==> src/rtl/game_tempo_pkg.sv <==
// Shared encodings for the Drums Hero game-flow controller.
package game_tempo_pkg;

    typedef enum logic [1:0] {
        ST_IDLE  = 2'd0,
        ST_RUN   = 2'd1,
        ST_PAUSE = 2'd2,
        ST_OVER  = 2'd3
    } state_t;

    localparam logic [1:0] LEVEL1 = 2'd1;
    localparam logic [1:0] LEVEL2 = 2'd2;
    localparam logic [1:0] LEVEL3 = 2'd3;

endpackage

==> src/rtl/game_tempo_sync_edge.sv <==
// Brings the asynchronous tempo clock into the clk domain.
// It emits a one-cycle pulse on each rising edge of that clock.
module sync_edge (
    input  logic clk,
    input  logic rst_n,
    input  logic din,
    output logic pulse
);

    logic s1, s2, s3;

    always_ff @(posedge clk or negedge rst_n) begin
        if (!rst_n) begin
            s1 <= 1'b0;
            s2 <= 1'b0;
            s3 <= 1'b0;
        end else begin
            s1 <= din;
            s2 <= s1;
            s3 <= s2;
        end
    end

    assign pulse = s2 & ~s3;

endmodule

==> src/rtl/game_tempo_ctrl.sv <==
// Game-flow FSM for the tempo path. It drives the divider controls stop, nivel2 and nivel3.
// It counts hits, misses and tempo ticks to pick the level and to detect a win or a loss.
module game_tempo_ctrl
    import game_tempo_pkg::*;
#(
    parameter int LVL2_HITS  = 32,
    parameter int LVL3_HITS  = 64,
    parameter int MAX_MISS   = 8,
    parameter int SONG_TICKS = 4096,
    parameter int CNT_W      = 13
) (
    input  logic       clk,
    input  logic       rst_n,
    input  logic       start,
    input  logic       pause,
    input  logic       hit,
    input  logic       miss,
    input  logic       tick32,
    output logic       stop,
    output logic       nivel2,
    output logic       nivel3,
    output logic [1:0] level,
    output logic [1:0] state,
    output logic       win,
    output logic [7:0] hits
);

    localparam int MISS_W = $clog2(MAX_MISS + 1);

    state_t            state_q, state_d;
    logic              stop_d, win_d, nivel2_d, nivel3_d, clear;
    logic [1:0]        level_d, pend_level;
    logic [7:0]        hits_d;
    logic [MISS_W-1:0] miss_q, miss_d, miss_inc;
    logic [CNT_W-1:0]  tick_q, tick_d, tick_inc;
    logic              tick_p, counting, end_miss, end_song;

    sync_edge u_sync (
        .clk   (clk),
        .rst_n (rst_n),
        .din   (tick32),
        .pulse (tick_p)
    );

    assign counting = (state_q == ST_RUN);
    assign miss_inc = miss_q + MISS_W'(1);
    assign tick_inc = tick_q + CNT_W'(1);
    assign end_miss = counting && miss && (miss_inc == MISS_W'(MAX_MISS));
    assign end_song = counting && tick_p && (tick_inc == CNT_W'(SONG_TICKS));

    always_ff @(posedge clk or negedge rst_n) begin
        if (!rst_n) begin
            state_q <= ST_IDLE;
            stop    <= 1'b1;
            win     <= 1'b0;
            level   <= LEVEL1;
            nivel2  <= 1'b0;
            nivel3  <= 1'b0;
            hits    <= 8'd0;
            miss_q  <= '0;
            tick_q  <= '0;
        end else begin
            state_q <= state_d;
            stop    <= stop_d;
            win     <= win_d;
            level   <= level_d;
            nivel2  <= nivel2_d;
            nivel3  <= nivel3_d;
            hits    <= hits_d;
            miss_q  <= miss_d;
            tick_q  <= tick_d;
        end
    end

    // The loss check comes before the song-end check, so a miss limit in the same cycle as the last tick gives a loss.
    always_comb begin
        state_d = state_q;
        win_d   = win;
        clear   = 1'b0;
        case (state_q)
            ST_IDLE: begin
                if (start) begin
                    state_d = ST_RUN;
                    clear   = 1'b1;
                end
            end
            ST_RUN: begin
                if (end_miss) begin
                    state_d = ST_OVER;
                    win_d   = 1'b0;
                end else if (end_song) begin
                    state_d = ST_OVER;
                    win_d   = 1'b1;
                end else if (pause) begin
                    state_d = ST_PAUSE;
                end
            end
            ST_PAUSE: begin
                if (pause) state_d = ST_RUN;
            end
            ST_OVER: begin
                if (start) begin
                    state_d = ST_RUN;
                    clear   = 1'b1;
                    win_d   = 1'b0;
                end
            end
            default: state_d = ST_IDLE;
        endcase
    end

    always_comb begin
        if (int'(hits) >= LVL3_HITS)      pend_level = LEVEL3;
        else if (int'(hits) >= LVL2_HITS) pend_level = LEVEL2;
        else                              pend_level = LEVEL1;
    end

    // A level change waits for a tempo tick so that one divider period never mixes two speeds.
    always_comb begin
        stop_d  = (state_d != ST_RUN);
        hits_d  = hits;
        miss_d  = miss_q;
        tick_d  = tick_q;
        level_d = level;
        if (clear) begin
            hits_d  = 8'd0;
            miss_d  = '0;
            tick_d  = '0;
            level_d = LEVEL1;
        end else if (counting) begin
            if (hit && hits != 8'hff) hits_d = hits + 8'd1;
            if (miss)   miss_d = miss_inc;
            if (tick_p) tick_d = tick_inc;
            if (tick_p && state_d == ST_RUN && pend_level > level)
                level_d = pend_level;
        end
        nivel2_d = (level_d == LEVEL2);
        nivel3_d = (level_d == LEVEL3);
    end

    assign state = state_q;

endmodule

==> config.mk <==
export PLATFORM = ihp-sg13g2
export DESIGN_NAME = game_tempo_ctrl
export DESIGN_NICKNAME = d
export VERILOG_FILES = /design/src/rtl/game_tempo_pkg.sv /design/src/rtl/game_tempo_sync_edge.sv /design/src/rtl/game_tempo_ctrl.sv
export SDC_FILE = /design/constraint.sdc
export NUM_CORES = 1
export LEC_CHECK = 0
export BUFFER_PORTS_ARGS = -buffer_cell sg13g2_buf_2
export CORE_MARGIN = 18
export CORE_UTILIZATION = 44
export CTS_BUF_LIST = sg13g2_buf_8
export DETAILED_ROUTE_END_ITERATION = 10
export SYNTH_ARGS = -nofsm -noshare
export SYNTH_HDL_FRONTEND = slang
export SYNTH_SLANG_ARGS = --single-unit
==> constraint.sdc <==
create_clock -name clk -period 1.5 [get_ports clk]
set_clock_uncertainty 0.1 [all_clocks]
set_input_delay 0.15 -clock clk [delete_from_list [all_inputs] [get_ports clk]]
set_output_delay 0.15 -clock clk [all_outputs]
set_load 0.03 [all_outputs]
==> parameters.txt <==
Parameter                              Value

STA
  Count of final hold-check violations    0
  Slew Limit Fails    0
  Final min period    1.35 ns
  Max-fanout violation count    0
  Setup tns final    0 ns
  Post-route clock period utilization    90.1%
  Transition at the pin with the smallest max-transition slack    0.340 ns
  Max Fclk    740 MHz
  Headroom to the max-slew limit    86.5%
  Unrepaired setup endpoints after global routing    false
  Worst Slack Setup Final    0.148 ns
  Final-report setup violation count    0

Synthesis
  Post-synthesis share of cell area spent on xor and xnor gates    8.44%
  Main combinational cell family by area after synthesis    simple AND/OR/NAND/NOR gates
  Synthesized area per cell    17.7 sq um
  Post-synth design cell area    0.00327 sq mm
  Post-synthesis net count    192
  Cells after synthesis    185
  Fraction of post-synthesis cell area in the top cell type by area    54.0%
  Area contributors post-synth    dfrbpq_1 54%, nor2_1 7.3%, xor2_1 5.3%, xnor2_1 3.1%, nor3_1 2.8%
  Cell type with the largest total area after synthesis    dfrbpq_1
  Number of warnings issued by yosys    1
  Post-synthesis mux area share    2.22%
  Number of distinct library cell variants in the gate-level netlist after synthesis    30
  Post-synthesis compound-gate area fraction    5.72%
  Simple-Gate Fraction of Synth Area    25.0%
  Sequential-to-total area share from yosys stat    54.0%
  Number of synthesized register bits    36

Min path
  Sink of the worst hold path    miss_q[0]
  Source of the worst hold timing path    miss
  Worst Hold Depth    3
  Hold Path Class    in -> reg

Setup path
  CP Buf/Inv Count    1
  Worst flop-to-flop path startpoint    state[0]
  Startpoint type of the worst setup path    register
  End of the worst register-to-register path    tick_q[8]
  CP Class    reg -> reg
  Number of cells on the worst reg-to-reg path    6
  Gate family responsible for the most delay along the worst path    simple AND/OR/NAND/NOR gates
  Largest fanout on the critical path    8
  WP data required    1.44 ns
  Slowest CP cell    dfrbpq_1
  Kind of end point of the critical path    register
  Cell-by-cell listing of the critical path    nand2b_2 -> nor4_2 -> buf_2 -> nand4_1 -> xor2_1 -> nor2_2
  R2r setup slk    0.15 ns
  Worst EP arrival    1.30 ns
  Worst path max stage delay    0.24 ns

Floorplanning
  Starting density of the core    45.7%
  Well tap count    0
  Total die area    0.0149 sq mm
  I/O pins    23
  Area of the core    0.00715 sq mm
  Die height    122 um
  Core Rows    22
  X dimension of the die    122 um

Placement
  Final weighted congestion in routability-driven placement    0.454
  Estimated wirelength of the detail-placed design    3.80 mm
  Worst slack, placed    0.139 ns
  Count of input and output buffers    22

Cells and area
  Final #Nets    233
  Commonest cells after routing, fill and taps aside    36 x dfrbpq_1, 33 x nor2_1, 23 x buf_2
  Layout cell share with drive strength beyond 1    16.7%
  Commonest non-fill, non-tap cell in the layout    dfrbpq_1
  Antenna Diode Count    0
  Synth-to-Final Area Change    14.0%

Global route
  Largest net degree at the start of global routing    9
  Combined global-route utilization of all metal layers    5.15%
  Global-route wire length before repair    8.31 mm
  Vias in the first global route    1316
  Overflow left after global routing    0
  Number of antenna violations at the first check in global routing    0

Route
  Number of violations reported at the end of detailed-routing iteration 0    89
  Number of iterations in the first detailed-routing pass    4
  Total wirelength of the detailed-routed design    5.09 mm
  Vias per inst    6.02
  Number of design rule violations left after detail routing    0
  Vias after detailed routing    1373
  WL/cell    22.3 um
  Antenna-violating nets left    0

Clock tree
  Level count of the clock H-tree    3
  Number of instances resized during post-cts repair    0
  Clock sink count    36
  CTS buffer count    9
  Buffer cell driving the clock tree root    buf_8
  Register clock-pin slew on the reported worst setup and hold paths    0.03 ns
  Clock latency on the worst-skew pair    0.17 ns
  CTS tree    done
  Maximum buffer depth of the clock tree    2

Job
  MaxCap Viol Count    0

Pwr
  Cell leakage power    229 nW
  Pwr per Cell Area    719 mW/mm^2
  Total power after layout    2.68 mW
  Peak supply drop    0.00416 V

Outcome
  Result of the run    complete, no violations
==> kinds of logic after synthesis <==
group	Yosys count
XOR/XNOR	19
AO/OA/AOI/OAI	18
multiplexers	4
buffers and inverters	17
flip-flops	36
AND/OR/NAND/NOR	91
==> through the flow <==
| stage | util, % | area (sq um) | instances | hold WS [ns] |
|---|---|---|---|---|
| after detailed placement | 48.6 | 3470 | 214 | 0.0872 |
| after global routing | 52.1 | 3720 | 228 | 0.0595 |
| after CTS | 52.1 | 3720 | 228 | 0.0564 |
| after floorplan | - | 3270 | 185 | 0.0822 |
| final | 52.1 | 3720 | 228 | 0.0646 |
| after global placement | 48.6 | 3470 | 214 | 0.0859 |
==> sequential cells by signal, indices dropped and copies added (netlist names) <==
| register | flops |
|---|---|
| level | 2 |
| u_sync.s1 | 1 |
| miss_q | 4 |
| nivel2 | 1 |
| state | 2 |
| nivel3 | 1 |
| stop | 1 |
| hits | 8 |
| u_sync.s2 | 1 |
| tick_q | 13 |
| u_sync.s3 | 1 |
| win | 1 |
==> final cells by class <==
type | count | area, sq um
inverter | 10 | 54.4
timing repair buffer | 37 | 319
multi-input combinational | 132 | 1350
sequential | 36 | 1760
fill | 418 | 3420
clock inverter | 4 | 21.8
clock buffer | 9 | 212
==> synth_stat cells (all sizes together) <==
cell type  number
a21o            3
a21oi           3
a221oi          2
a22oi           1
and2            4
and3            3
and4            1
buf             7
dfrbpq         36
inv            10
mux2            4
nand2          12
nand2b          3
nand3           7
nand3b          3
nand4           5
nor2           36
nor2b           2
nor3           11
nor4            3
o21ai           9
or3             1
xnor2           7
xor2           12
==> metal layers <==
| layer | vias up | part of all wire, % | routed length, um | GRT usage, % |
|---|---|---|---|---|
| Metal5 | - | 0 | 0 | 0 |
| Metal4 | 0 | 3.5 | 176 | 0 |
| Metal1 | 740 | - | - | - |
| Metal2 | 606 | 56 | 2870 | 14.3 |
| Metal3 | 27 | 40 | 2040 | 7.14 |
==> worst max-delay path by stage <==
stage | startpoint | endpoint | slack (ns) | cells after the start
6_report | state[0] | tick_q[8] | 0.15 | 6
5_1_grt | state[1] | tick_q[8] | 0.01 | 6
4_1_cts | state[1] | tick_q[8] | 0.1 | 6
3_5_place_dp | state[1] | tick_q[8] | 0.14 | 6
3_3_place_gp | state[1] | tick_q[7] | 0.21 | 6
2_1_floorplan | state[1] | tick_q[7] | 0.14 | 7
==> worst min-delay path: stages <==
cell and delay [ns]:
buf_2 0.07, nand2_1 0.03, o21ai_1 0.05
==> power breakdown <==
group	switching [mW]	total (mW)	internal, mW
sequential	0.0674	1.52	1.45
clock	0.259	0.707	0.448
combinational	0.288	0.456	0.168
==> timing repair <==
action                                  CTS  global route
setup buffers                             0             0
endpoints found under the setup margin    0             1
hold buffers                              1             0
hold endpoints to repair                  1             0
(Power assumes the default switching activity.)
